`src/rtl/conv_mac.sv`:
```
// rtl/conv_mac.sv - sequential signed dot-product MAC over one LEN-sample window
module conv_mac #(
    parameter  int LEN  = 4,
    parameter  int DW   = 8,
    localparam int ACCW = 2*DW + $clog2(LEN)
) (
    input  logic                clk,
    input  logic                rst,
    input  logic [LEN*DW-1:0]   in_data,
    input  logic [LEN*DW-1:0]   in_kernel,
    input  logic                in_valid,
    output logic                in_ready,
    output logic [ACCW-1:0]     out_data,
    output logic                out_valid,
    input  logic                out_ready
);

    // Index width kept at least 1 so LEN=1 still has a legal counter.
    localparam int IW = (LEN > 1) ? $clog2(LEN) : 1;
    localparam logic [IW-1:0] LAST_IDX = IW'(LEN - 1);

    typedef enum logic [1:0] {
        S_IDLE = 2'd0,
        S_CALC = 2'd1,
        S_DONE = 2'd2
    } state_t;

    state_t                    r_state;
    state_t                    w_next;
    logic                      w_in_ready;
    logic [LEN*DW-1:0]         r_data;
    logic [LEN*DW-1:0]         r_kernel;
    logic [IW-1:0]             r_idx;
    logic signed [ACCW-1:0]    r_acc;
    logic [ACCW-1:0]           r_out_data;
    logic                      r_out_valid;

    logic signed [DW-1:0]      w_d;
    logic signed [DW-1:0]      w_k;
    logic signed [2*DW-1:0]    w_prod;
    logic signed [ACCW-1:0]    w_prod_ext;
    logic signed [ACCW-1:0]    w_sum;

    // Current tap operands come from the latched copies, so upstream may change its bus freely.
    assign w_d        = r_data[r_idx*DW +: DW];
    assign w_k        = r_kernel[r_idx*DW +: DW];
    assign w_prod     = w_d * w_k;
    assign w_prod_ext = ACCW'(w_prod);
    assign w_sum      = r_acc + w_prod_ext;

    // State register with synchronous reset back to IDLE.
    always_ff @(posedge clk) begin
        if (rst) begin
            r_state <= S_IDLE;
        end else begin
            r_state <= w_next;
        end
    end

    // Next-state: accept in IDLE, run LEN accumulate cycles, then wait for the sink.
    always_comb begin
        w_next = r_state;
        case (r_state)
            S_IDLE:  if (in_valid && w_in_ready) w_next = S_CALC;
            S_CALC:  if (r_idx == LAST_IDX)      w_next = S_DONE;
            S_DONE:  if (out_ready)              w_next = S_IDLE;
            default: w_next = S_IDLE;
        endcase
    end

    // Output decode: ready only in IDLE and never while reset is asserted.
    always_comb begin
        w_in_ready = 1'b0;
        if (r_state == S_IDLE && !rst) begin
            w_in_ready = 1'b1;
        end
    end

    // Datapath: latch window, accumulate in index order, publish and hold the result.
    always_ff @(posedge clk) begin
        if (rst) begin
            r_data      <= '0;
            r_kernel    <= '0;
            r_idx       <= '0;
            r_acc       <= '0;
            r_out_data  <= '0;
            r_out_valid <= 1'b0;
        end else begin
            case (r_state)
                S_IDLE: begin
                    if (in_valid) begin
                        r_data   <= in_data;
                        r_kernel <= in_kernel;
                        r_acc    <= '0;
                        r_idx    <= '0;
                    end
                end
                S_CALC: begin
                    r_acc <= w_sum;
                    r_idx <= r_idx + IW'(1);
                    if (r_idx == LAST_IDX) begin
                        r_out_data  <= w_sum;
                        r_out_valid <= 1'b1;
                    end
                end
                S_DONE: begin
                    if (out_ready) begin
                        r_out_valid <= 1'b0;
                    end
                end
                default: begin
                    r_out_valid <= 1'b0;
                end
            endcase
        end
    end

    assign in_ready  = w_in_ready;
    assign out_data  = r_out_data;
    assign out_valid = r_out_valid;

endmodule
```
`config.mk`:
```
export PLATFORM = ihp-sg13g2
export DESIGN_NAME = conv_mac
export DESIGN_NICKNAME = d
export VERILOG_FILES = /design/src/rtl/conv_mac.sv
export SDC_FILE = /design/constraint.sdc
export NUM_CORES = 1
export LEC_CHECK = 0
export BUFFER_PORTS_ARGS = -buffer_cell sg13g2_buf_4
export CORE_ASPECT_RATIO = 1.2
export CORE_MARGIN = 22
export CORE_UTILIZATION = 45
export CTS_BUF_LIST = sg13g2_buf_8
export DETAILED_ROUTE_END_ITERATION = 16
export PLACE_DENSITY_LB_ADDON = 0.25
export SETUP_SLACK_MARGIN = 0.3
export SYNTH_ARGS = -nofsm -noshare
export SYNTH_HDL_FRONTEND = slang
export SYNTH_SLANG_ARGS = --single-unit
```
`constraint.sdc`:
```
create_clock -name clk -period 5.1 [get_ports clk]
set_clock_uncertainty 0.15 [all_clocks]
set_input_delay 0.255 -clock clk [delete_from_list [all_inputs] [get_ports clk]]
set_output_delay 0.255 -clock clk [all_outputs]
set_load 0.1 [all_outputs]
```
==> results of run 1 <==
worst min-delay path by stage:
stage / startpoint / slack (ns) / to
finish: in_data[25] / 0.04 / r_data[25]$_SDFFE_PP0P_
global route: in_data[22] / 0.002 / r_data[22]$_SDFFE_PP0P_
CTS: in_data[29] / 0.006 / r_data[29]$_SDFFE_PP0P_
detailed placement: r_data[17]$_SDFFE_PP0P_ / 0.14 / r_data[17]$_SDFFE_PP0P_
global placement: r_kernel[7]$_SDFFE_PP0P_ / 0.14 / r_kernel[7]$_SDFFE_PP0P_
floorplan: r_acc[17]$_SDFFE_PP0P_ / 0.13 / r_acc[17]$_SDFFE_PP0P_
critical path: cells and delay by family (launching register included):
| kind | cells | cell delay [ns] |
|---|---|---|
| buffers and inverters | 4 | 0.68 |
| AOI/OAI and AO/OA | 11 | 1.70 |
| muxes | 1 | 0.25 |
| and+or+nand+nor | 4 | 0.62 |
| DFF | 1 | 0.27 |
| xor gates and xnor gates | 4 | 0.68 |
state kept, by name, summed over array words and instances (netlist names):
| register | flops |
|---|---|
| out_data | 18 |
| out_valid | 1 |
| r_acc | 18 |
| r_data | 32 |
| r_idx | 2 |
| r_kernel | 32 |
| r_state | 2 |
report_power, final:
part / switching (mW) / total (mW) / internal [mW]
Clock: 0.203 / 0.451 / 0.247
Sequential: 0.0214 / 1.18 / 1.16
Combinational: 0.241 / 0.416 / 0.175
Total: 0.466 / 2.05 / 1.58
final cells by class:
cell class / count / area, µm²
sequential: 105 / 5150
tie: 105 / 762
fill: 2158 / 17400
timing repair buffer: 200 / 2120
clock inverter: 7 / 38.1
multi-input combinational: 1040 / 10500
inverter: 35 / 191
clock buffer: 17 / 401
kinds of logic after synthesis:
family          after synthesis  share of synthesized area
simple gates                544                      0.262
compound gates              316                      0.183
buf+inv                     149                     0.0706
xor+xnor                    161                      0.139
other cells                   1                   0.000431
flops                       105                      0.305
mux                          19                     0.0406
metrics by stage:
stage	setup slack [ns]	instance area, µm²
2_1_floorplan	1.42	17600
3_3_place_gp	0.674	18600
3_5_place_dp	0.472	18600
4_1_cts	0.481	19000
5_1_grt	0.283	19200
6_report	0.647	19200
cells in the final DEF (no fill, tap or decap), drive strengths merged:
| cell type | n |
|---|---|
| nand2 | 265 |
| buf | 215 |
| a21oi | 152 |
| xnor2 | 118 |
| nor2 | 111 |
| tiehi | 105 |
| dfrbpq | 105 |
| o21ai | 98 |
| xor2 | 43 |
| inv | 42 |
| a22oi | 34 |
| nand2b | 26 |
| nand3 | 25 |
| and2 | 22 |
| nor3 | 20 |
| nor2b | 19 |
| mux4 | 17 |
| a21o | 17 |
| nand4 | 17 |
| a221oi | 15 |
| or2 | 9 |
| nor4 | 8 |
| or3 | 7 |
| and3 | 5 |
| nand3b | 5 |
| or4 | 3 |
| mux2 | 2 |
| and4 | 2 |
| dlygate4sd3 | 2 |
per-layer routing:
| metal | wire (µm) | track usage | vias up | part of all wire |
|---|---|---|---|---|
| Metal3 | 13800 | 0.118 | 227 | 0.41 |
| Metal4 | 1550 | 0 | 0 | 0.046 |
| Metal5 | 0 | 0 | - | 0 |
| Metal1 | - | - | 4751 | - |
| Metal2 | 18400 | 0.215 | 3999 | 0.55 |
timing repair:
item	4_1_cts	5_1_grt
setup endpoints to repair	0	14
hold buffers	1	1
hold endpoints to repair	3	1
gates resized for setup	0	5
setup buffers	0	16
==> results.yml, run 1 <==
run_status:
  status: "finished, violations left"
  violations: "fanout limit"
layout:
  syn2layout_area_growth_pct: 13.8
  final_cells: 1509
  layout-drive-gt1-share: 0.0782
  fin_util: 0.524
  antenna_cells: 0
  final_nets: 1572
worst_setup_path:
  r2r_setup_slack_ns: 0.65
  crit_end: "out_data[17]$_SDFFE_PP0P_"
  worstReg2RegEnd: "out_data[17]$_SDFFE_PP0P_"
  startpoint_type: "flip-flop"
  path_cells: "buf_4, mux4_1, buf_1, buf_1, a22oi_1, o21ai_1, xnor2_1, xnor2_1, xnor2_1, xnor2_1, a221oi_1, o21ai_1, a221oi_1, nor3_2, a221oi_1, a22oi_1, nor4_1, nor4_2, buf_1, o21ai_1, and3_1, a21oi_1, o21ai_1, a21oi_2"
  worstPathMaxFanout: 8
  cp.required_ns: 5.07
  cpPeakStageDelay_ns: 0.28
  cp_slowest_cell: "a221oi_1"
  worstSetupPathType: "reg -> reg"
  r2r_cells: 24
  worstReg2RegStart: "r_idx[0]$_SDFFE_PP0P_"
  cp-end-kind: "flip-flop"
  worstSetupStartpoint: "r_idx[0]$_SDFFE_PP0P_"
  worstPathArrival_ns: 4.42
timing:
  max_freq_mhz: 225
  timing.slew.headroom: 0.837
  finalHoldViolCount: 0
  rsz0062_at_grt: "no"
  setup_tns_ns: 0
  tightest_slew_ns: 0.410
  slew_violations: 0
  setup_viol: 0
  finalCritPeriodShare: 0.873
  holdWs_ns: 0.0384
  period_minus_slack_ns: 4.45
  drv_fanout: 1
synth:
  netlist_area_mm2: 0.0169
  synth_top_flop_cell: "dfrbpq_1"
  synth_common_cells: "nand2_1, a21oi_1, xnor2_1"
  synth_top_cell_area_share: 0.305
  synth-seq-cells: 105
  synth.most_common_cell: "nand2_1"
  synth_largest_area_cell: "dfrbpq_1"
  syn-mean-instance-area_um2: 13.0
  yosys_warnings: 1
  yosys-top-cells-area: "dfrbpq_1, nand2_1, xnor2_1"
  seq_area_frac_synth: 0.305
  synth_cell_type_count: 37
  synthCells: 1295
power_and_ir_drop:
  p_leak_nw: 1170
  power.total_mw: 2.05
  power_density_mw_per_mm2: 107
  ir_worst_vdd_uv: 1730
routing:
  num_vias: 8977
  wire_per_inst_um: 22.4
  ant_nets: 0
  wirelength_mm: 33.8
  vias_per_cell: 5.95
  drt_iter0_markers: 532
  drc: 0
  dr.pass1.iters: 5
global_route:
  grt_max_degree: 17
  grt_pass1_wl_mm: 54.4
  grt_pass1_vias: 8875
  antenna_found_initial: 0
  grt_overflow: 0
  grtUsageTotal: 0.0806
worst_hold_path:
  min_path_cells: 3
  hold_class: "in -> reg"
place:
  gp_congestion: 0.534
  port_buffers: 87
  dp.cells: 1467
  hpwl_mm: 28.2
clock_tree:
  cts_max_level: 4
  clockRootBuffer: "buf_8"
  tritoncts: "built"
  clock_latency_ns: 0.23
  clk_pin_slew_worst_paths_ns: 0.03
  cts.sinks: 105
  cts_buffer_depth: 2
  cts_buffers: 17
die:
  ios: 88
  nWellTaps: 0
  core_area_mm2: 0.0366
  die_x_um: 221
  die_h_um: 256
  die-area_mm2: 0.0565
  initial_utilization: 0.460
  row_count: 55
flow_run:
  cap_viol_max_count: 0
Note: power is estimated with default switching activity, not from simulation.
==> inputs of run 2 (changes only) <==
--- a/config.mk
+++ b/config.mk
@@ -5,12 +5,12 @@
 export SDC_FILE = /design/constraint.sdc
 export NUM_CORES = 1
 export LEC_CHECK = 0
-export BUFFER_PORTS_ARGS = -buffer_cell sg13g2_buf_4
 export CORE_ASPECT_RATIO = 1.2
 export CORE_MARGIN = 22
 export CORE_UTILIZATION = 45
 export CTS_BUF_LIST = sg13g2_buf_8
 export DETAILED_ROUTE_END_ITERATION = 16
+export DONT_BUFFER_PORTS = 1
 export PLACE_DENSITY_LB_ADDON = 0.25
 export SETUP_SLACK_MARGIN = 0.3
 export SYNTH_ARGS = -nofsm -noshare
==> results.yml, run 2 (synthesis results as in run 1) <==
timing:
  slew_violations: 0
  tightest_slew_ns: 1.28
  setup_viol: 0
  max_freq_mhz: 223
  finalCritPeriodShare: 0.879
  rsz0062_at_grt: "no"
  setup_tns_ns: 0
  finalHoldViolCount: 0
  timing.slew.headroom: 0.490
  drv_fanout: 1
  setup_slack_ns: 0.618
  period_minus_slack_ns: 4.48
clock_tree:
  cts_buffer_depth: 2
  clock_latency_ns: 0.23
  cts_buffers: 17
  tritoncts: "built"
  clockRootBuffer: "buf_8"
  cts_max_level: 4
  cts.sinks: 105
  clk_pin_slew_worst_paths_ns: 0.03
worst_setup_path:
  cp.required_ns: 5.06
  worstPathArrival_ns: 4.45
  worstPathMaxFanout: 8
  cp-end-kind: "flip-flop"
  path_cells: "buf_2, buf_1, mux4_1, buf_1, nand2_1, xnor2_1, xnor2_1, xnor2_1, nor3_1, nor4_1, nand4_1, a221oi_1, o21ai_1, a221oi_1, nor3_2, a221oi_1, a22oi_1, nor4_1, nor4_2, o21ai_1, and3_1, a21oi_1, o21ai_1, a21oi_2"
  cpPeakStageDelay_ns: 0.35
  worstSetupPathType: "reg -> reg"
  startpoint_type: "flip-flop"
  cp_slowest_cell: "a221oi_1"
routing:
  dr_wl_metal3_mm: 14.4
  drc: 0
  ant_nets: 0
  wirelength_mm: 35.3
  drt-metal2-wl_mm: 19.4
  wire_per_inst_um: 23.7
  dr.pass1.iters: 6
  vias_per_cell: 5.99
  num_vias: 8925
  drt_iter0_markers: 505
  wl_metal4_mm: 1.39
die:
  die-area_mm2: 0.0565
  nWellTaps: 0
  die_x_um: 221
  initial_utilization: 0.460
  row_count: 55
  core_area_mm2: 0.0366
  ios: 88
  die_h_um: 256
layout:
  syn2layout_area_growth_pct: 12.7
  reg_top3: "r_data (32), r_kernel (32)"
  layout-drive-gt1-share: 0.0195
  fillCellCount: 2161
  layout_common_cells: "nand2_1, a21oi_1, xnor2_1"
  final_common_cell: "nand2_1"
  final_cells: 1489
  antenna_cells: 0
  final_nets: 1552
global_route:
  grt_pass1_wl_mm: 55.2
  grt_overflow: 0
  grtUsageTotal: 0.0823
  grt_max_degree: 100
  antenna_found_initial: 0
  grt_pass1_vias: 8566
worst_hold_path:
  hold_class: "in -> reg"
run_status:
  violations: "fanout limit"
  status: "finished, violations left"
power_and_ir_drop:
  switchingPower_mw: 0.474
  p_clk_frac: 0.220
  ir_worst_vdd_uv: 3140
  comb_power_share: 0.207
  p_int_mw: 1.58
  p_sw_frac: 0.230
  seqPwrFrac: 0.573
  p_leak_nw: 1180
  power_density_mw_per_mm2: 108
flow_run:
  cap_viol_max_count: 0
place:
  port_buffers: 0
  hpwl_mm: 26.8
  dp_slack_ns: 0.590
  gp_congestion: 0.533
  dp.cells: 1364
## run 2: what timing repair did
action | CTS | global route
endpoints found under the hold margin | 99 | 0
setup endpoints to repair | 0 | 6
resized for setup | 0 | 3
hold buffers | 68 | 0
setup buffers | 0 | 17
## run 2: area by class of cell
class	count	area, µm²	share of cell area
clock inverters	7	38.1	0.00201
multi-input cells	1040	10500	0.554
repair buffers	180	1930	0.102
inverters	35	192	0.0101
tie cells	105	762	0.0401
flip-flops and latches	105	5140	0.271
clock buffers	17	401	0.0211
## run 2: metrics by stage
step                      power, mW  hold slack (ns)   util  instance area [µm²]
after floorplan                1.50            0.126      -                17600
after global placement         1.56            0.134  0.469                17200
after detailed placement       1.56            0.139  0.469                17200
after CTS                      2.06           0.0320  0.512                18700
after global routing           2.14          0.00458  0.519                19000
final                          2.06           0.0277  0.519                19000
## run 2: worst paths after layout
check                                          startpoint                        end  slack, ns  cells past startpoint
worst min-delay path                                  rst     r_acc[17]$_SDFFE_PP0P_       0.03                      3
worst min register to register  r_kernel[29]$_SDFFE_PP0P_  r_kernel[29]$_SDFFE_PP0P_       0.15                      2
worst max register to register      r_idx[0]$_SDFFE_PP0P_  out_data[17]$_SDFFE_PP0P_       0.62                     24
worst max-delay path                r_idx[0]$_SDFFE_PP0P_  out_data[17]$_SDFFE_PP0P_       0.62                     24
## run 2: per-layer routing
| layer | up-vias | share of wire | GRT usage |
|---|---|---|---|
| Metal5 | - | 0.00034 | 0 |
| Metal4 | 2 | 0.039 | 0 |
| Metal1 | 4720 | - | - |
| Metal2 | 3982 | 0.55 | 0.221 |
| Metal3 | 221 | 0.41 | 0.120 |
## run 2: power by group through the flow
| stage | clock network (mW) | logic, mW | registers [mW] |
|---|---|---|---|
| floorplan | 0 | 0.320 | 1.18 |
| global placement | 0 | 0.364 | 1.19 |
| detailed placement | 0 | 0.370 | 1.19 |
| CTS | 0.464 | 0.414 | 1.18 |
| global route | 0.490 | 0.471 | 1.18 |
| finish | 0.454 | 0.426 | 1.18 |
## run 2: worst max-delay path, delay by kind of cell (launching register included)
kind                      cells  cell delay [ns]
DFF                           1             0.18
xor gates and xnor gates      3             0.59
muxes                         1             0.29
AOI/OAI and AO/OA             9             1.45
buffers and inverters         3             0.50
and+or+nand+nor               8             1.18
==> inputs of run 3 (changes only) <==
==> constraint.sdc (replaced) <==
create_clock -name clk -period 3.86 [get_ports clk]
set_clock_uncertainty 0.15 [all_clocks]
set_input_delay 0.193 -clock clk [delete_from_list [all_inputs] [get_ports clk]]
set_output_delay 0.193 -clock clk [all_outputs]
set_load 0.1 [all_outputs]
==> results.yml, run 3 (synthesis results as in run 1) <==
run_status:
  status: "finished, violations left"
  violations: "hold timing, fanout limit"
timing:
  setup_viol: 0
  finalCritPeriodShare: 0.980
  max_freq_mhz: 264
  drv_fanout: 1
  tightest_slew_ns: 1.29
  timing.slew.headroom: 0.487
  holdWs_ns: -0.110
  finalHoldViolCount: 15
  period_minus_slack_ns: 3.78
  slew_violations: 0
  rsz0062_at_grt: "yes"
routing:
  num_vias: 9681
  drc: 0
  wirelength_mm: 36.9
  drt_iter0_markers: 518
  dr_wl_metal3_mm: 14.3
  wl_metal4_mm: 2.01
  dr.pass1.iters: 4
  drt-metal2-wl_mm: 20.5
  vias_per_cell: 5.77
  ant_nets: 0
  wire_per_inst_um: 22.0
power_and_ir_drop:
  power.total_mw: 2.82
  ir_worst_vdd_uv: 2510
  power_density_mw_per_mm2: 132
  p_leak_nw: 1070
layout:
  fillCellCount: 2046
  final-seq-area_mm2: 0.00515
  final_common_cell: "nand2_1"
  multi_input_area_mm2: 0.0107
  reg_top3: "r_data (32), r_kernel (32)"
  final_nets: 1742
  syn2layout_area_growth_pct: 26.8
  layout_common_cells: "nand2_1, buf_1, a21oi_1"
  design_area_mm2: 0.0214
  antenna_cells: 0
  layout-drive-gt1-share: 0.0625
global_route:
  grtUsageTotal: 0.0871
  grt_pass1_vias: 9346
  grt_pass1_wl_mm: 58.7
  grt_overflow: 0
  grt_max_degree: 107
  antenna_found_initial: 0
worst_hold_path:
  hold-path-endpoint: "out_data[17]$_SDFFE_PP0P_"
  hold_class: "in -> reg"
  holdCritStartpoint: "rst"
  min_path_cells: 1
worst_setup_path:
  worstPathArrival_ns: 3.76
  crit_buf_inv: 7
  cp_slowest_cell: "mux4_1"
  worstReg2RegEnd: "r_acc[17]$_SDFFE_PP0P_"
  startpoint_type: "flip-flop"
  r2r_setup_slack_ns: 0.08
  cpPeakStageDelay_ns: 0.25
  critPathTopFamily: "simple AND/OR/NAND/NOR gates"
  worstReg2RegStart: "r_idx[0]$_SDFFE_PP0P_"
  worstPathMaxFanout: 7
  worstSetupPathType: "reg -> reg"
  cp.required_ns: 3.83
  cp-end-kind: "flip-flop"
  r2r_cells: 27
die:
  row_count: 55
  die-area_mm2: 0.0565
  initial_utilization: 0.460
  die_h_um: 256
  die_x_um: 221
  core_area_mm2: 0.0366
  nWellTaps: 0
  ios: 88
clock_tree:
  cts_max_level: 4
  clk_pin_slew_worst_paths_ns: 0.03
  tritoncts: "built"
  cts_buffer_depth: 2
  clockRootBuffer: "buf_8"
  cts.sinks: 105
  cts_buffers: 17
  clock_latency_ns: 0.23
  cts_hold_buffers: 125
place:
  hpwl_mm: 27.4
  port_buffers: 0
  dpl_cell_area_mm2: 0.0180
  gp_congestion: 0.541
flow_run:
  cap_viol_max_count: 0
-- run 3: repair_timing --
action | in CTS | in global routing
endpoints found under the setup margin | 14 | 18
setup buffers | 58 | 10
gates resized for setup | 42 | 23
endpoints found under the hold margin | 103 | 14
pin swaps | 56 | 17
-- run 3: stage by stage --
step | cells | setup TNS [ns] | setup WS (ns) | hold WS, ns | utilization
final | 1679 | 0 | 0.0754 | -0.110 | 0.584
after global routing | 1679 | -1.51 | -0.185 | -0.0866 | 0.584
after CTS | 1669 | 0 | 0.120 | -0.0808 | 0.579
after detailed placement | 1462 | -0.591 | -0.152 | 0.132 | 0.493
after global placement | 1462 | 0 | 0.0353 | 0.133 | 0.493
after floorplan | 1399 | 0 | 0.219 | 0.126 | -
-- run 3: worst max path at each step --
| stage | from | to | slack, ns | cells after the start |
|---|---|---|---|---|
| after floorplan | r_idx[0]$_SDFFE_PP0P_ | out_data[17]$_SDFFE_PP0P_ | 0.22 | 24 |
| after global placement | r_idx[0]$_SDFFE_PP0P_ | out_data[17]$_SDFFE_PP0P_ | 0.04 | 24 |
| after detailed placement | r_idx[0]$_SDFFE_PP0P_ | out_data[17]$_SDFFE_PP0P_ | -0.15 | 23 |
| after CTS | r_idx[0]$_SDFFE_PP0P_ | out_data[17]$_SDFFE_PP0P_ | 0.12 | 27 |
| after global routing | r_idx[0]$_SDFFE_PP0P_ | out_data[17]$_SDFFE_PP0P_ | -0.19 | 29 |
| final | r_idx[0]$_SDFFE_PP0P_ | r_acc[17]$_SDFFE_PP0P_ | 0.08 | 27 |
-- run 3: area by class of cell --
cell class	count	share of cell area
clock buffers	17	0.0188
clock inverters	7	0.00178
inverters	35	0.00891
multi-input cells	1040	0.499
flip-flops and latches	105	0.241
tie cells	105	0.0356
repair buffers	370	0.196
-- run 3: where the power goes --
| group | switching [mW] | internal [mW] |
|---|---|---|
| combinational | 0.340 | 0.316 |
| sequential | 0.0281 | 1.53 |
| clock | 0.275 | 0.327 |
| total | 0.643 | 2.18 |
-- run 3: metal layers --
layer / share of wire / GRT usage
Metal2: 0.56 / 0.236
Metal3: 0.39 / 0.123
Metal4: 0.055 / 0.00289
Metal5: 0.00068 / 0
